`src/rtl/fpu_req_arbiter_pkg.sv`:
```
// fpu_arb_pkg: shared types and constants for the FPU request arbiter.
//   - arb_state_e : arbiter FSM states
//   - OP_*        : fpu_op encodings that matter to the arbiter
//   - FLAG_*      : bit positions inside the 8-bit exception flag word
//   - fpu_cmd_t   : operation payload held stable at the FPU inputs
//   - op_latency  : settle time for a given fpu_op
package fpu_arb_pkg;

  localparam int unsigned FLAG_W = 8;

  // Flag word layout: {div_by_zero, zero, underflow, overflow, ine, qnan, snan, inf}
  localparam int unsigned FLAG_INF  = 0;
  localparam int unsigned FLAG_SNAN = 1;
  localparam int unsigned FLAG_QNAN = 2;
  localparam int unsigned FLAG_INE  = 3;
  localparam int unsigned FLAG_OVF  = 4;
  localparam int unsigned FLAG_UNF  = 5;
  localparam int unsigned FLAG_ZERO = 6;
  localparam int unsigned FLAG_DZ   = 7;

  localparam int unsigned OP_W    = 3;
  localparam int unsigned RMODE_W = 2;
  localparam int unsigned DATA_W  = 32;

  localparam logic [OP_W-1:0] OP_ADD = 3'd0;
  localparam logic [OP_W-1:0] OP_SUB = 3'd1;
  localparam logic [OP_W-1:0] OP_MUL = 3'd2;
  localparam logic [OP_W-1:0] OP_DIV = 3'd3;

  typedef enum logic [1:0] {
    IDLE  = 2'd0,
    ISSUE = 2'd1,
    WAIT  = 2'd2,
    RESP  = 2'd3
  } arb_state_e;

  typedef struct packed {
    logic [OP_W-1:0]    op;
    logic [RMODE_W-1:0] rmode;
    logic [DATA_W-1:0]  opa;
    logic [DATA_W-1:0]  opb;
  } fpu_cmd_t;

  // Divide is the only long operation; every other code (including 4..7) uses fpu_lat.
  function automatic int unsigned op_latency(input logic [OP_W-1:0] op,
                                             input int unsigned fpu_lat,
                                             input int unsigned div_lat);
    return (op == OP_DIV) ? div_lat : fpu_lat;
  endfunction

endpackage

```
`src/rtl/fpu_req_arbiter_if.sv`:
```
// fpu_req_arbiter_if: client-side request/response channels of the FPU arbiter.
//   req_valid/req_ready   per-requester request handshake
//   req_op/rmode/opa/opb  per-requester packed payloads (3/2/32/32 bits each)
//   rsp_valid/rsp_ready   per-requester response handshake
//   rsp_out/rsp_flags     shared result and exception flags
// Modports: master = requesters, slave = arbiter.
interface fpu_req_arbiter_if
  import fpu_arb_pkg::*;
#(
  parameter int unsigned NUM_REQ = 4
) ();

  logic [NUM_REQ-1:0]         req_valid;
  logic [NUM_REQ-1:0]         req_ready;
  logic [OP_W*NUM_REQ-1:0]    req_op;
  logic [RMODE_W*NUM_REQ-1:0] req_rmode;
  logic [DATA_W*NUM_REQ-1:0]  req_opa;
  logic [DATA_W*NUM_REQ-1:0]  req_opb;
  logic [NUM_REQ-1:0]         rsp_valid;
  logic [NUM_REQ-1:0]         rsp_ready;
  logic [DATA_W-1:0]          rsp_out;
  logic [FLAG_W-1:0]          rsp_flags;

  modport master (
    output req_valid, req_op, req_rmode, req_opa, req_opb, rsp_ready,
    input  req_ready, rsp_valid, rsp_out, rsp_flags
  );

  modport slave (
    input  req_valid, req_op, req_rmode, req_opa, req_opb, rsp_ready,
    output req_ready, rsp_valid, rsp_out, rsp_flags
  );

endinterface

```
`src/rtl/fpu_req_arbiter_rr.sv`:
```
// fpu_rr_arbiter: combinational round-robin pick.
//   req  : request vector
//   ptr  : highest-priority index this cycle (held by the parent)
//   gnt  : one-hot grant, zero when no request
//   idx  : encoded index of the grant
module fpu_rr_arbiter #(
  parameter int unsigned NUM_REQ = 4,
  localparam int unsigned PTR_W  = $clog2(NUM_REQ)
) (
  input  logic [NUM_REQ-1:0] req,
  input  logic [PTR_W-1:0]   ptr,
  output logic [NUM_REQ-1:0] gnt,
  output logic [PTR_W-1:0]   idx
);

  logic [NUM_REQ-1:0] at_or_above;
  logic [NUM_REQ-1:0] req_hi;

  // Lowest request at or above ptr wins; otherwise wrap to the lowest request overall.
  always_comb begin
    at_or_above = '0;
    for (int i = 0; i < NUM_REQ; i++) begin
      at_or_above[i] = (PTR_W'(i) >= ptr);
    end
    req_hi = req & at_or_above;

    idx = '0;
    for (int i = NUM_REQ - 1; i >= 0; i--) begin
      if (req[i]) idx = PTR_W'(i);
    end
    if (|req_hi) begin
      for (int i = NUM_REQ - 1; i >= 0; i--) begin
        if (req_hi[i]) idx = PTR_W'(i);
      end
    end

    gnt = (|req) ? (NUM_REQ'(1) << idx) : '0;
  end

endmodule

```
`src/rtl/fpu_req_arbiter.sv`:
```
// fpu_req_arbiter: shares one FPU among NUM_REQ requesters, one op in flight.
//   clk, rst       clock, asynchronous active-low reset
//   cli (slave)    client request/response channels (fpu_req_arbiter_if)
//   fpu_op/rmode/opa/opb  registered operands, held until the next issue
//   fpu_out/flags  FPU result, captured when the op latency has elapsed
//   busy           high whenever the FSM is not IDLE
// Optional (FPU_ARB_STICKY_FLAGS_EN): flag_clr / sticky_flags per-requester
// accumulated exception flags.
module fpu_req_arbiter
  import fpu_arb_pkg::*;
#(
  parameter int unsigned NUM_REQ = 4,
  parameter int unsigned FPU_LAT = 4,
  parameter int unsigned DIV_LAT = 8
) (
  input  logic                clk,
  input  logic                rst,
  fpu_req_arbiter_if.slave    cli,
  output logic [OP_W-1:0]     fpu_op,
  output logic [RMODE_W-1:0]  fpu_rmode,
  output logic [DATA_W-1:0]   fpu_opa,
  output logic [DATA_W-1:0]   fpu_opb,
  input  logic [DATA_W-1:0]   fpu_out,
  input  logic [FLAG_W-1:0]   fpu_flags,
  output logic                busy
`ifdef FPU_ARB_STICKY_FLAGS_EN
  ,
  input  logic [NUM_REQ-1:0]        flag_clr,
  output logic [FLAG_W*NUM_REQ-1:0] sticky_flags
`endif
);

  localparam int unsigned PTR_W   = $clog2(NUM_REQ);
  localparam int unsigned MAX_LAT = (FPU_LAT > DIV_LAT) ? FPU_LAT : DIV_LAT;
  localparam int unsigned CNT_W   = $clog2(MAX_LAT + 1);

  arb_state_e          state;
  logic [PTR_W-1:0]    ptr;
  logic [PTR_W-1:0]    owner;
  logic [CNT_W-1:0]    cnt;
  fpu_cmd_t            cmd_q;
  logic [NUM_REQ-1:0]  rsp_valid_q;
  logic [DATA_W-1:0]   rsp_out_q;
  logic [FLAG_W-1:0]   rsp_flags_q;

  logic [NUM_REQ-1:0]  arb_req;
  logic [NUM_REQ-1:0]  gnt;
  logic [PTR_W-1:0]    gnt_idx;
  fpu_cmd_t            sel_cmd;
  logic [NUM_REQ-1:0]  rsp_hs_vec;
  logic                rsp_hs;

  // Requests are only visible to the arbiter in IDLE, so req_ready is zero elsewhere.
  assign arb_req = (state == IDLE) ? cli.req_valid : '0;

  fpu_rr_arbiter #(
    .NUM_REQ (NUM_REQ)
  ) u_rr (
    .req (arb_req),
    .ptr (ptr),
    .gnt (gnt),
    .idx (gnt_idx)
  );

  assign cli.req_ready = gnt;

  // Payload of the granted requester.
  always_comb begin
    sel_cmd.op    = cli.req_op[32'(gnt_idx)*OP_W +: OP_W];
    sel_cmd.rmode = cli.req_rmode[32'(gnt_idx)*RMODE_W +: RMODE_W];
    sel_cmd.opa   = cli.req_opa[32'(gnt_idx)*DATA_W +: DATA_W];
    sel_cmd.opb   = cli.req_opb[32'(gnt_idx)*DATA_W +: DATA_W];
  end

  // rsp_valid_q is one-hot on the owner, so masking ignores non-owner rsp_ready.
  assign rsp_hs_vec = rsp_valid_q & cli.rsp_ready;
  assign rsp_hs     = |rsp_hs_vec;

  // Arbiter FSM with all registered outputs.
  always_ff @(posedge clk or negedge rst) begin
    if (!rst) begin
      state       <= IDLE;
      ptr         <= '0;
      owner       <= '0;
      cnt         <= '0;
      cmd_q       <= '0;
      rsp_valid_q <= '0;
      rsp_out_q   <= '0;
      rsp_flags_q <= '0;
      busy        <= 1'b0;
    end else begin
      case (state)
        IDLE: begin
          if (|gnt) begin
            cmd_q <= sel_cmd;
            owner <= gnt_idx;
            ptr   <= (gnt_idx == PTR_W'(NUM_REQ - 1)) ? '0 : gnt_idx + PTR_W'(1);
            cnt   <= CNT_W'(op_latency(sel_cmd.op, FPU_LAT, DIV_LAT) - 1);
            busy  <= 1'b1;
            state <= ISSUE;
          end
        end
        // Operands reach the FPU this cycle; counting starts in WAIT.
        ISSUE: begin
          state <= WAIT;
        end
        WAIT: begin
          if (cnt == '0) begin
            rsp_out_q   <= fpu_out;
            rsp_flags_q <= fpu_flags;
            rsp_valid_q <= NUM_REQ'(1) << owner;
            state       <= RESP;
          end else begin
            cnt <= cnt - CNT_W'(1);
          end
        end
        RESP: begin
          if (rsp_hs) begin
            rsp_valid_q <= '0;
            busy        <= 1'b0;
            state       <= IDLE;
          end
        end
        default: begin
          state <= IDLE;
        end
      endcase
    end
  end

  assign cli.rsp_valid = rsp_valid_q;
  assign cli.rsp_out   = rsp_out_q;
  assign cli.rsp_flags = rsp_flags_q;

  assign fpu_op    = cmd_q.op;
  assign fpu_rmode = cmd_q.rmode;
  assign fpu_opa   = cmd_q.opa;
  assign fpu_opb   = cmd_q.opb;

`ifdef FPU_ARB_STICKY_FLAGS_EN
  // Per-requester flag accumulation; a clear coinciding with a handshake keeps the new flags.
  always_ff @(posedge clk or negedge rst) begin
    if (!rst) begin
      sticky_flags <= '0;
    end else begin
      for (int i = 0; i < NUM_REQ; i++) begin
        if (flag_clr[i]) begin
          sticky_flags[i*FLAG_W +: FLAG_W] <= rsp_hs_vec[i] ? rsp_flags_q : '0;
        end else if (rsp_hs_vec[i]) begin
          sticky_flags[i*FLAG_W +: FLAG_W] <= sticky_flags[i*FLAG_W +: FLAG_W] | rsp_flags_q;
        end
      end
    end
  end
`endif

endmodule
```
`src/flat_wrapper.sv`:
```
// flat-port wrapper written by rule: the top's interface ports become plain ports
module fpu_req_arbiter_flat import fpu_arb_pkg::*;
#(
  parameter int unsigned NUM_REQ = 4,
  parameter int unsigned FPU_LAT = 4,
  parameter int unsigned DIV_LAT = 8
)
  (clk, rst, fpu_op, fpu_rmode, fpu_opa, fpu_opb, fpu_out, fpu_flags, busy, cli_req_valid, cli_req_op, cli_req_rmode, cli_req_opa, cli_req_opb, cli_rsp_ready, cli_req_ready, cli_rsp_valid, cli_rsp_out, cli_rsp_flags);
  fpu_req_arbiter_if #(.NUM_REQ(NUM_REQ)) cli_i ();
  input  logic clk;
  input  logic rst;
  output logic [OP_W-1:0] fpu_op;
  output logic [RMODE_W-1:0] fpu_rmode;
  output logic [DATA_W-1:0] fpu_opa;
  output logic [DATA_W-1:0] fpu_opb;
  input  logic [DATA_W-1:0] fpu_out;
  input  logic [FLAG_W-1:0] fpu_flags;
  output logic busy;
  input wire logic [$bits(cli_i.req_valid)-1:0] cli_req_valid;
  input wire logic [$bits(cli_i.req_op)-1:0] cli_req_op;
  input wire logic [$bits(cli_i.req_rmode)-1:0] cli_req_rmode;
  input wire logic [$bits(cli_i.req_opa)-1:0] cli_req_opa;
  input wire logic [$bits(cli_i.req_opb)-1:0] cli_req_opb;
  input wire logic [$bits(cli_i.rsp_ready)-1:0] cli_rsp_ready;
  output wire logic [$bits(cli_i.req_ready)-1:0] cli_req_ready;
  output wire logic [$bits(cli_i.rsp_valid)-1:0] cli_rsp_valid;
  output wire logic [$bits(cli_i.rsp_out)-1:0] cli_rsp_out;
  output wire logic [$bits(cli_i.rsp_flags)-1:0] cli_rsp_flags;
  assign cli_i.req_valid = cli_req_valid;
  assign cli_i.req_op = cli_req_op;
  assign cli_i.req_rmode = cli_req_rmode;
  assign cli_i.req_opa = cli_req_opa;
  assign cli_i.req_opb = cli_req_opb;
  assign cli_i.rsp_ready = cli_rsp_ready;
  assign cli_req_ready = cli_i.req_ready;
  assign cli_rsp_valid = cli_i.rsp_valid;
  assign cli_rsp_out = cli_i.rsp_out;
  assign cli_rsp_flags = cli_i.rsp_flags;
  fpu_req_arbiter #(.NUM_REQ(NUM_REQ), .FPU_LAT(FPU_LAT), .DIV_LAT(DIV_LAT)) u_core (.clk(clk), .rst(rst), .cli(cli_i), .fpu_op(fpu_op), .fpu_rmode(fpu_rmode), .fpu_opa(fpu_opa), .fpu_opb(fpu_opb), .fpu_out(fpu_out), .fpu_flags(fpu_flags), .busy(busy));
endmodule
```
`config.mk`:
```
export PLATFORM = asap7
export DESIGN_NAME = fpu_req_arbiter_flat
export DESIGN_NICKNAME = d
export VERILOG_FILES = /design/src/rtl/fpu_req_arbiter_pkg.sv /design/src/rtl/fpu_req_arbiter_if.sv /design/src/rtl/fpu_req_arbiter_rr.sv /design/src/rtl/fpu_req_arbiter.sv /design/src/flat_wrapper.sv
export SDC_FILE = /design/constraint.sdc
export NUM_CORES = 1
export LEC_CHECK = 0
export BUFFER_PORTS_ARGS = -buffer_cell BUFx4_ASAP7_75t_R
export CAP_MARGIN = 20
export CORE_MARGIN = 1
export CORE_UTILIZATION = 30
export CORNER = BC
export DETAILED_ROUTE_END_ITERATION = 8
export GPL_TIMING_DRIVEN = 0
export PLACE_DENSITY = 0.67
export SYNTH_ARGS = -nofsm -noshare
export SYNTH_HDL_FRONTEND = slang
export SYNTH_SLANG_ARGS = --single-unit
```
`constraint.sdc`:
```
# times in ps, capacitances in fF
create_clock -name clk -period 250 [get_ports clk]
set_input_delay 25 -clock clk [delete_from_list [all_inputs] [get_ports clk]]
set_output_delay 25 -clock clk [all_outputs]
set_load 1 [all_outputs]
```
==> results.txt, run 1 <==
Status: finished clean
Share of layout cells above drive strength 1: 0.583
Initial DRC Count: 244
Fillers: 1,813
Number of global-route vias before repair: 11,900
Largest net degree at the start of global routing: 125
Final worst path period need: 247 ps
Via/cell ratio: 6.37
Most frequent cell after synthesis: NAND2x1
Die width: 21.3 µm
Register area share after synthesis: 0.421
Count of cell types in the netlist: 28
Crit Reg-Reg Endpoint: u_core.cnt[2]
DPL Wire Length: 3.09 mm
Synthesized instance count: 804
Vias: 12,100
Worst hold path class: primary input to async pin
Final setup viols: 0
DIE HEIGHT: 21.3 µm
TritonCTS Buffers: 17
Largest stage delay, worst path: 42 ps
WL M2: 1.49 mm
Overflow after GRT: 0
Clk buf depth: 2
Clock Skews: 4.17 ps
Synth async-reset ratio: 1.00
Crit-path leading delay family: simple AND/OR/NAND/NOR gates
WL per Instance: 2.25 µm
Max_cap viols: 0
Area Growth Syn to Fin: 78.4%
Ports: 444
Root buffer cell: BUFx4
Clk Latency, worst-skew pair: 64 ps
Worst r2r src: u_core.state[1]
Antenna Nets Post-Route: 0
Initial DRT Pass Iterations: 6
Avg Cell Area, Syn: 0.139 µm²
Unrepaired setup endpoints after global routing: true
PnR worst setup slack: 2.68 ps
Fin. Hold Viols: 0
Top cells by area, synth: DFFASRHQNx1 (42%), NAND2x1 (11%), AO221x1 (9.0%)
Max transition margin: 0.0677
Critical Path RT: 225 ps
Synthesized flop and latch total: 124
Pleak: 116 nW
Clk slew on worst S/H paths: 11 ps
Worst-path fanout max: 5
M4 WL post-DR: 555 µm
CP Cell Sequence: BUFx6f -> AND3x4 -> NAND2x1 -> AND2x2 -> AO21x2 -> AND2x2 -> BUFx4
GRT Total Usage: 0.112
I/O Buffers: 443
WP data arrival: 222 ps
Worst slew pin tran: 298 ps
Post-Synthesis Cell Area: 112 µm²
DRC violations left: 0
Rows: 71
Post-synth top flop: DFFASRHQNx1
Power per cell area: 28,100 nW/µm²
DP Worst Slack: -12.1 ps
Final slew viol count: 0
Diode count: 0
Number of buffers and inverters on the critical path: 2
Dpl cell area: 166 µm²
Design Area, Final: 199 µm²
Core Area: 369 µm²
WS Path Type: register to primary output
Crit start category: register
Top cell type by total area after synthesis: DFFASRHQNx1
Crit path max-delay cell type: DFFASRHQNx1
Setup crit end kind: primary output
Final GP Congestion: 0.570
Yosys top cell area share: 0.421
Final WL: 4.27 mm
Ys Warns: 1
Overall die area: 453 µm²
CTS H-Tree Depth: 4
WL M3: 1.96 mm
WHS: 3.66 ps
CTS tree: done
CTS sink cnt: 124
Max IR drop VDD: 6.52 mV
Max Freq: 4040 MHz
Flop-to-flop setup slack: 7 ps
Setup TNS: 0 ps
Most used cell along the critical path: AND2x2
First-pass GRT wire length: 6.36 mm
Final Cycle Share: 0.989
Commonest cells in the netlist: NAND2x1 (140), INVx1 (126), DFFASRHQNx1 (124), AOI21x1 (72), AO221x1 (69)
Reg2Reg Depth: 10
Fin nets: 2,067
Power Total: 5.59 mW
Initial Util: 0.303
## power breakdown
group	internal (mW)	switching [mW]
clock network	0.502	0.348
logic	1.89	1.41
registers	1.30	0.138
total	3.69	1.90
## per-stage QoR
stage	std cells	utilization
2_1_floorplan	927	-
3_3_place_gp	1512	0.451
3_5_place_dp	1512	0.451
4_1_cts	1863	0.530
5_1_grt	1896	0.540
6_report	1896	0.540
## layout make-up
| cell class | count | area [µm²] | area share |
|---|---|---|---|
| Buffer | 57 | 5.89 | 0.0296 |
| Clock buffer | 21 | 4.24 | 0.0213 |
| Clock inverter | 11 | 0.962 | 0.00483 |
| Inverter | 126 | 5.51 | 0.0277 |
| Multi-Input combinational cell | 493 | 54.5 | 0.274 |
| Sequential cell | 124 | 47.0 | 0.236 |
| Tap cell | 142 | 4.14 | 0.0208 |
| Tie cell | 124 | 5.42 | 0.0272 |
| Timing Repair Buffer | 798 | 71.5 | 0.359 |
## worst max-delay path by stage
stage	from	endpoint	slack [ps]	depth (start not counted)
2_1_floorplan	u_core.state[0]	u_core.fpu_opa[10]	27	10
3_3_place_gp	u_core.state[0]	u_core.fpu_opa[6]	-13	8
3_5_place_dp	u_core.state[0]	u_core.fpu_opa[6]	-12	8
4_1_cts	u_core.state[0]	cli_req_ready[3]	-2	6
5_1_grt	u_core.state[0]	cli_req_ready[0]	-7	7
6_report	u_core.state[0]	cli_req_ready[0]	3	7
## worst reg2reg max path, delay by kind of cell (launching register included)
family | cells | stage delay, ps
DFF | 1 | 42
and+or+nand+nor | 3 | 59
buffers and inverters | 3 | 46
AOI/OAI and AO/OA | 4 | 81
## what timing repair did
item	4_1_cts	5_1_grt
pin swaps	5	6
hold buffers	311	20
gates resized for setup	14	26
setup buffers	11	10
endpoints found under the setup margin	43	67
cloned	0	3
hold endpoints to repair	110	25
## cells by family after synthesis
logic type / Yosys count / share of synthesized area
buf+inv: 186 / 0.0951
simple gates: 214 / 0.169
other cells: 1 / 0.000392
flops: 124 / 0.421
compound gates: 279 / 0.314
## flip-flops by register name, indices dropped and copies added (netlist names)
register,count
u_core.owner,2
u_core.state,2
u_core.busy,1
u_core.ptr,2
u_core.cnt,4
u_core.cli.rsp_out,32
u_core.fpu_rmode,2
u_core.cli.rsp_valid,4
u_core.fpu_opa,32
u_core.fpu_opb,32
u_core.fpu_op,3
u_core.cli.rsp_flags,8
## cell usage in the layout (no fill, tap or decap), types with 2 or more instances in the layout
master | Yosys | final
AOI211x1 | 2 | 2
NAND2x2 | 0 | 2
OAI21x1 | 5 | 5
OR3x1 | 4 | 4
INVx3 | 0 | 3
NOR2x1 | 3 | 3
BUFx4 | 3 | 447
INVx5 | 0 | 3
OR2x2 | 3 | 3
AO21x1 | 53 | 51
BUFx4f | 2 | 9
BUFx12f | 0 | 5
AO21x2 | 0 | 2
BUFx3 | 3 | 30
AOI21x1 | 72 | 72
AO221x1 | 69 | 69
BUFx12 | 0 | 3
OR4x1 | 4 | 4
OA21x2 | 6 | 6
AND2x2 | 48 | 48
INVx4 | 0 | 5
BUFx10 | 0 | 16
NAND2x1 | 140 | 138
AND3x4 | 0 | 3
INVx1 | 126 | 126
TIEHIx1 | 1 | 124
OA22x2 | 66 | 66
AO22x1 | 3 | 3
AND3x1 | 9 | 5
DFFASRHQNx1 | 124 | 124
BUFx2 | 45 | 361
BUFx6f | 7 | 4
## layer usage
layer,share of wire,global-route usage,vias to the layer above
M6,0,0,6
M4,0.13,0.0466,238
M2,0.35,0.243,6357
M5,0.060,0.0437,6
M7,0,0,-
M1,-,-,4504
M3,0.46,0.216,964
No activity file was read; power rests on OpenSTA's default activity.
==> run 2, diff against run 1 <==
--- a/config.mk
+++ b/config.mk
@@ -10,9 +10,10 @@
 export CORE_MARGIN = 1
 export CORE_UTILIZATION = 30
 export CORNER = BC
+export CTS_BUF_LIST = BUFx4_ASAP7_75t_R BUFx8_ASAP7_75t_R
 export DETAILED_ROUTE_END_ITERATION = 8
 export GPL_TIMING_DRIVEN = 0
-export PLACE_DENSITY = 0.67
+export PLACE_DENSITY = 0.64
 export SYNTH_ARGS = -nofsm -noshare
 export SYNTH_HDL_FRONTEND = slang
 export SYNTH_SLANG_ARGS = --single-unit
==> run 2 against run 1 <==
  * The flow now finishes with violations (hold timing, slew limit)
  * Combinational power down 8.5%
  * Sequential cell count unchanged
  * Critical path type is now register to register
  * Hold slack worse by 9.5 ps
==> results.txt, run 2 (same netlist as run 1, synthesis figures left out) <==
Worst hold path class: primary input to async pin
Post-Place Cells: 1,512 (unchanged)
Power per cell area: 27,200 nW/µm² (-3.2%)
Clock Skews: 3.44 ps (-0.730 ps)
WL per Instance: 2.30 µm (+2.1%)
Setup crit end kind: register
Pleak: 106 nW (-8.7%)
Number of global-route vias before repair: 10,900 (-8.6%)
Final Cycle Share: 0.983 (-0.00588)
Area Growth Syn to Fin: 69.5%
Worst-path fanout max: 5 (unchanged)
DPL Wire Length: 3.11 mm (+0.82%)
Overflow after GRT: 0 (unchanged)
Crit start category: register
Largest net degree at the start of global routing: 125 (unchanged)
Root buffer cell: BUFx4
Storage cell area: 47.0 µm² (unchanged)
Via/cell ratio: 6.44 (+1.2%)
Initial DRC Count: 261 (+7.0%)
Core Area: 369 µm² (unchanged)
Post-Layout Cell Count: 1,789 (-5.6%)
Final Core Density: 0.513 (-0.0271)
Max Freq: 4070 MHz (+0.60%)
Status: finished, violations left
Initial Util: 0.303 (unchanged)
CTS H-Tree Depth: 4 (unchanged)
CTS sink cnt: 124 (unchanged)
Setup TNS: 0 ps (unchanged)
Ports: 444 (unchanged)
Clk Latency, worst-skew pair: 59 ps (-5 ps)
Fin nets: 1,960 (-5.2%)
Max_cap viols: 0 (unchanged)
Commonest non-fill, non-tap cells in the layout: BUFx4 (445), BUFx2 (270), NAND2x1 (140)
DRC violations left: 0 (unchanged)
DIE HEIGHT: 21.3 µm (unchanged)
Most used cell along the critical path: BUFx3
CP Cell Sequence: BUFx6f -> AND2x4 -> OA211x2 -> OR4x1 -> AOI21x1 -> BUFx3 -> BUFx3 -> AO221x1 -> AND2x2 -> AO22x2
Clk slew on worst S/H paths: 13 ps (about the same)
Power Total: 5.14 mW (-8.1%)
Largest stage delay, worst path: 42 ps (about the same)
Diode count: 0 (unchanged)
Overall die area: 453 µm² (unchanged)
Final worst path period need: 246 ps (-1.47 ps)
Fillers: 1,871 (+3.2%)
Die width: 21.3 µm (unchanged)
Vias: 11,500 (-4.5%)
Final GP Congestion: 0.583 (+2.3%)
Critical Path RT: 294 ps (+69 ps)
Multi-input gate area: 54.2 µm² (-0.59%)
Max IR drop VDD: 6.78 mV (+4.0%)
Initial DRT Pass Iterations: 4 (-2)
Clk buf depth: 2 (unchanged)
Commonest non-fill, non-tap cell in the layout: BUFx4
Unrepaired setup endpoints after global routing: true
Antenna Nets Post-Route: 0 (unchanged)
WP data arrival: 290 ps (+67 ps)
First-pass GRT wire length: 6.01 mm (-5.5%)
GRT Total Usage: 0.107 (-0.00453)
Worst slew pin tran: 333 ps (+34.2 ps)
Final slew viol count: 22 (+22)
WHS: -5.87 ps (-9.52 ps)
WS Path Type: register to register
Share of layout cells above drive strength 1: 0.555 (-0.0283)
CTS tree: done
TritonCTS Buffers: 17 (unchanged)
Fin. Hold Viols: 2 (+2)
Crit path max-delay cell type: DFFASRHQNx1
Rows: 71 (unchanged)
I/O Buffers: 443 (unchanged)
Failing checks: hold timing, slew limit
Max transition margin: -0.0391 (-0.107)
Final WL: 4.11 mm (-3.7%)
Final setup viols: 0 (unchanged)
==> run 2: what timing repair did <==
action / 4_1_cts / 5_1_grt
pin swaps: 6 / 4
gates resized for setup: 14 / 6
setup endpoints to repair: 42 / 35
hold buffers: 154 / 78
setup buffers: 15 / 1
hold endpoints to repair: 75 / 35
gates cloned: 0 / 0
==> run 2: final cells by class <==
cell class	count	area share
Multi-Input combinational cell	493	0.286
Tie cell	124	0.0287
Timing Repair Buffer	691	0.336
Tap cell	142	0.0219
Clock inverter	14	0.00601
Buffer	57	0.0270
Inverter	126	0.0291
Clock buffer	18	0.0163
Sequential cell	124	0.248
==> run 2: metal layers <==
metal  GRT usage  up-vias  wire (µm)
M4        0.0472      238        521
M2         0.232     6051       1450
M1             -     4290          -
M3         0.200      946       1860
M5        0.0504        2        270
M6             0        2          0
M7             0        -          0
==> run 2: worst paths after layout <==
check,from,to,slack (ps),depth (start not counted)
max,u_core.state[0],u_core.cnt[2],4,10
min,rst,u_core.cli.rsp_flags[6],-6,2
max reg2reg,u_core.state[0],u_core.cnt[2],4,10
min reg2reg,u_core.cli.rsp_valid[2],u_core.cli.rsp_valid[2],39,1
max in group asynchronous,rst,u_core.fpu_opb[7],151,2
min in group clk,cli_req_opb[57],u_core.fpu_opb[25],4,4
==> run 2: through the flow <==
step	setup slack (ps)	cell area (µm²)
final	4.15	189
after global routing	-4.26	189
after CTS	0.149	183
after detailed placement	-14.1	166
after global placement	-15.7	166
after floorplan	26.7	117
==> run 2: critical path: cells and delay by family, from the launching register on <==
kind            cells  cell delay [ps]
flops               1               42
buf+inv             3               46
compound gates      4               81
simple gates        3               60
==> run 2: power breakdown <==
| part | total [mW] | switching [mW] | internal [mW] |
|---|---|---|---|
| Sequential | 1.44 | 0.138 | 1.30 |
| Combinational | 3.02 | 1.34 | 1.68 |
| Clock | 0.678 | 0.330 | 0.348 |
==> run 3, diff against run 2 <==
--- a/config.mk
+++ b/config.mk
@@ -5,6 +5,7 @@
 export SDC_FILE = /design/constraint.sdc
 export NUM_CORES = 1
 export LEC_CHECK = 0
+export ABC_AREA = 1
 export BUFFER_PORTS_ARGS = -buffer_cell BUFx4_ASAP7_75t_R
 export CAP_MARGIN = 20
 export CORE_MARGIN = 1
==> run 3 against run 2 <==
  * The flow finishes with violations (setup timing)
  * Clock power grew 12%
  * Power shrank 2.2%
  * Wire length grew 3.8%
  * Count of clock-buffer cells in the layout grew 9
  * Sequential cell count is the same
  * Via count grew 1.2%
  * Utilization grew 3.7 points
  * Largest power group unchanged
  * Global-route usage grew 0.74 points
  * Register-to-register slack lost 34 ps
  * First-iteration DRC count grew 40%
  * Combinational power shrank 7.6%
==> results.txt, run 3 <==
Clk Latency, worst-skew pair: 59 ps (about the same)
Top cell type by total area after synthesis: DFFASRHQNx1
Worst slew pin tran: 293 ps (-39.4 ps)
Area Growth Syn to Fin: 80.7%
Rows: 69 (-2.8%)
Die width: 20.9 µm (-2.0%)
Final slew viol count: 0 (-100%)
Largest net degree at the start of global routing: 125 (unchanged)
I/O Buffers: 443 (unchanged)
Worst-path fanout max: 7 (+2)
Fin. Hold Viols: 0 (-2)
Fillers: 1,804 (-3.6%)
Avg Cell Area, Syn: 0.139 µm² (-0.23%)
Yosys top cell area share: 0.441 (+0.0196)
Multi-input gate area: 48.8 µm² (-9.9%)
DRC violations left: 0 (unchanged)
Initial DRC Count: 365 (+40%)
WL per Instance: 2.35 µm (+2.1%)
Commonest non-fill, non-tap cells in the layout: BUFx4 (443), BUFx2 (307), INVx1 (139)
Status: finished, violations left
Via/cell ratio: 6.42 (-0.39%)
Synthesized instance count: 770 (-4.2%)
DPL Wire Length: 3.16 mm (+1.6%)
Fin nets: 1,993 (+1.7%)
Final GP Congestion: 0.601 (+3.0%)
Max transition margin: 0.0840 (+0.123)
WHS: 3.64 ps (+9.50 ps)
Setup crit end kind: primary output
Initial DRT Pass Iterations: 7 (+3)
Antenna Nets Post-Route: 0 (unchanged)
Number of global-route vias before repair: 11,100 (+1.8%)
Root buffer cell: BUFx4
Final setup viols: 71 (+71)
Commonest cells in the netlist: INVx1 (140), DFFASRHQNx1 (124), NAND2x1 (80), OA21x2 (70), AO221x1 (68)
Max Freq: 3550 MHz (-13%)
Ports: 444 (unchanged)
Max_cap viols: 0 (unchanged)
Failing checks: setup timing
Storage cell area: 47.0 µm² (unchanged)
Ys Warns: 1 (unchanged)
Worst hold path class: primary input to register
Synth async-reset ratio: 1.00 (unchanged)
Commonest non-fill, non-tap cell in the layout: BUFx4
CTS sink cnt: 124 (unchanged)
Post-synth top flop: DFFASRHQNx1
Crit start category: register
Pleak: 111 nW (+5.3%)
Final worst path period need: 282 ps (+35.7 ps)
Vias: 11,700 (+1.2%)
DIE HEIGHT: 20.9 µm (-2.0%)
TritonCTS Buffers: 17 (unchanged)
Max IR drop VDD: 7.98 mV (+18%)
Synthesized flop and latch total: 124 (unchanged)
First-pass GRT wire length: 6.14 mm (+2.1%)
Diode count: 0 (unchanged)
Core Area: 350 µm² (-5.0%)
CTS H-Tree Depth: 4 (unchanged)
Clk buf depth: 2 (unchanged)
WP data arrival: 257 ps (-33 ps)
Most frequent cell after synthesis: INVx1
Overflow after GRT: 0 (unchanged)
Critical Path RT: 225 ps (-69 ps)
PnR worst setup slack: -31.6 ps (-35.7 ps)
WS Path Type: register to primary output
Initial Util: 0.305 (+0.00175)
Unrepaired setup endpoints after global routing: true
Overall die area: 435 µm² (-4.0%)
Power Total: 5.03 mW (-2.2%)
GRT Total Usage: 0.114 (+0.00744)
DP Worst Slack: -31.6 ps (-17.5 ps)
CTS tree: done
Final WL: 4.27 mm (+3.8%)
Power per cell area: 26,100 nW/µm² (-4.0%)
Register area share after synthesis: 0.441 (+0.0196)
Clk slew on worst S/H paths: 13 ps (about the same)
Share of layout cells above drive strength 1: 0.569 (+0.0141)
Post-Synthesis Cell Area: 107 µm² (-4.5%)
Final Cycle Share: 1.13 (+0.143)
Final Core Density: 0.550 (+0.0371)
Top cells by area, synth: DFFASRHQNx1 (44%), AO221x1 (9.3%), AO22x1 (8.2%)
Setup TNS: -1530 ps (-1530 ps)
Count of cell types in the netlist: 28 (unchanged)
Clock Skews: 4.02 ps (+0.572 ps)
==> run 3: cell count changes after synthesis, moves of 32 or more <==
cell / change
OA22x2: -66
AO22x1: +64
AOI21x1: -63
OA21x2: +64
AND2x2: -40
AND3x1: +32
NAND2x1: -60
==> run 3: worst paths after layout <==
check | to | from | depth (start not counted) | slack (ps)
max in group asynchronous | u_core.fpu_opb[22] | rst | 2 | 158
max | cli_req_ready[3] | u_core.state[1] | 10 | -32
min reg2reg | u_core.cnt[3] | u_core.cnt[3] | 1 | 41
max reg2reg | u_core.fpu_opa[4] | u_core.state[1] | 15 | -30
min in group asynchronous | u_core.cli.rsp_valid[0] | rst | 2 | 8
min | u_core.fpu_opa[9] | cli_req_opa[105] | 3 | 4
==> run 3: timing repair <==
| action | in CTS | in global routing |
|---|---|---|
| hold buffers | 245 | 35 |
| pin swaps | 13 | 20 |
| endpoints found under the hold margin | 106 | 34 |
| resized for setup | 48 | 57 |
| setup endpoints to repair | 75 | 71 |
| gates cloned | 0 | 3 |
| setup buffers | 17 | 13 |
==> run 3: cells by family after synthesis <==
group,count (synthesis),synth area share
AO/OA/AOI/OAI,282,0.312
buffers and inverters,202,0.105
AND/OR/NAND/NOR,161,0.142
flip-flops,124,0.441
other,1,0.000410
==> run 3: per-stage QoR <==
step,cells,cell area [µm²]
final,1818,193
after CTS,1767,187
after floorplan,893,112
after global routing,1818,193
after detailed placement,1474,161
after global placement,1474,161
==> run 3: report_power, final <==
part | internal [mW] | switching, mW
clock network | 0.461 | 0.295
registers | 1.28 | 0.208
logic | 1.64 | 1.15
total | 3.38 | 1.65
==> run 3: critical path, stage by stage, from the launching register on <==
cell         delay (ps)
DFFASRHQNx1          43
BUFx6f               17
NAND2x2              17
NOR2x2               14
NAND2x2              13
AND2x4               16
INVx2                 5
OAI21x1              21
NOR2x2               17
BUFx6f               17
BUFx6f               12
==> run 3: area by class of cell <==
class                   instances  share of cell area
flip-flops and latches        124               0.244
tie cells                     124              0.0281
multi-input cells             443               0.253
repair buffers                756               0.361
inverters                     143              0.0328
clock inverters                 5             0.00182
clock buffers                  27              0.0230
well taps                     138              0.0209
plain buffers                  58              0.0349
==> run 3: per-layer routing <==
| layer | track usage | vias to the layer above | share of wire | wire, µm |
|---|---|---|---|---|
| M3 | 0.224 | 996 | 0.46 | 1970 |
| M6 | 0 | 0 | 0 | 0 |
| M5 | 0.0474 | 0 | 0.076 | 323 |
| M1 | - | 4334 | - | - |
| M2 | 0.244 | 6027 | 0.34 | 1460 |
| M4 | 0.0476 | 313 | 0.12 | 506 |
| M7 | 0 | - | 0 | 0 |
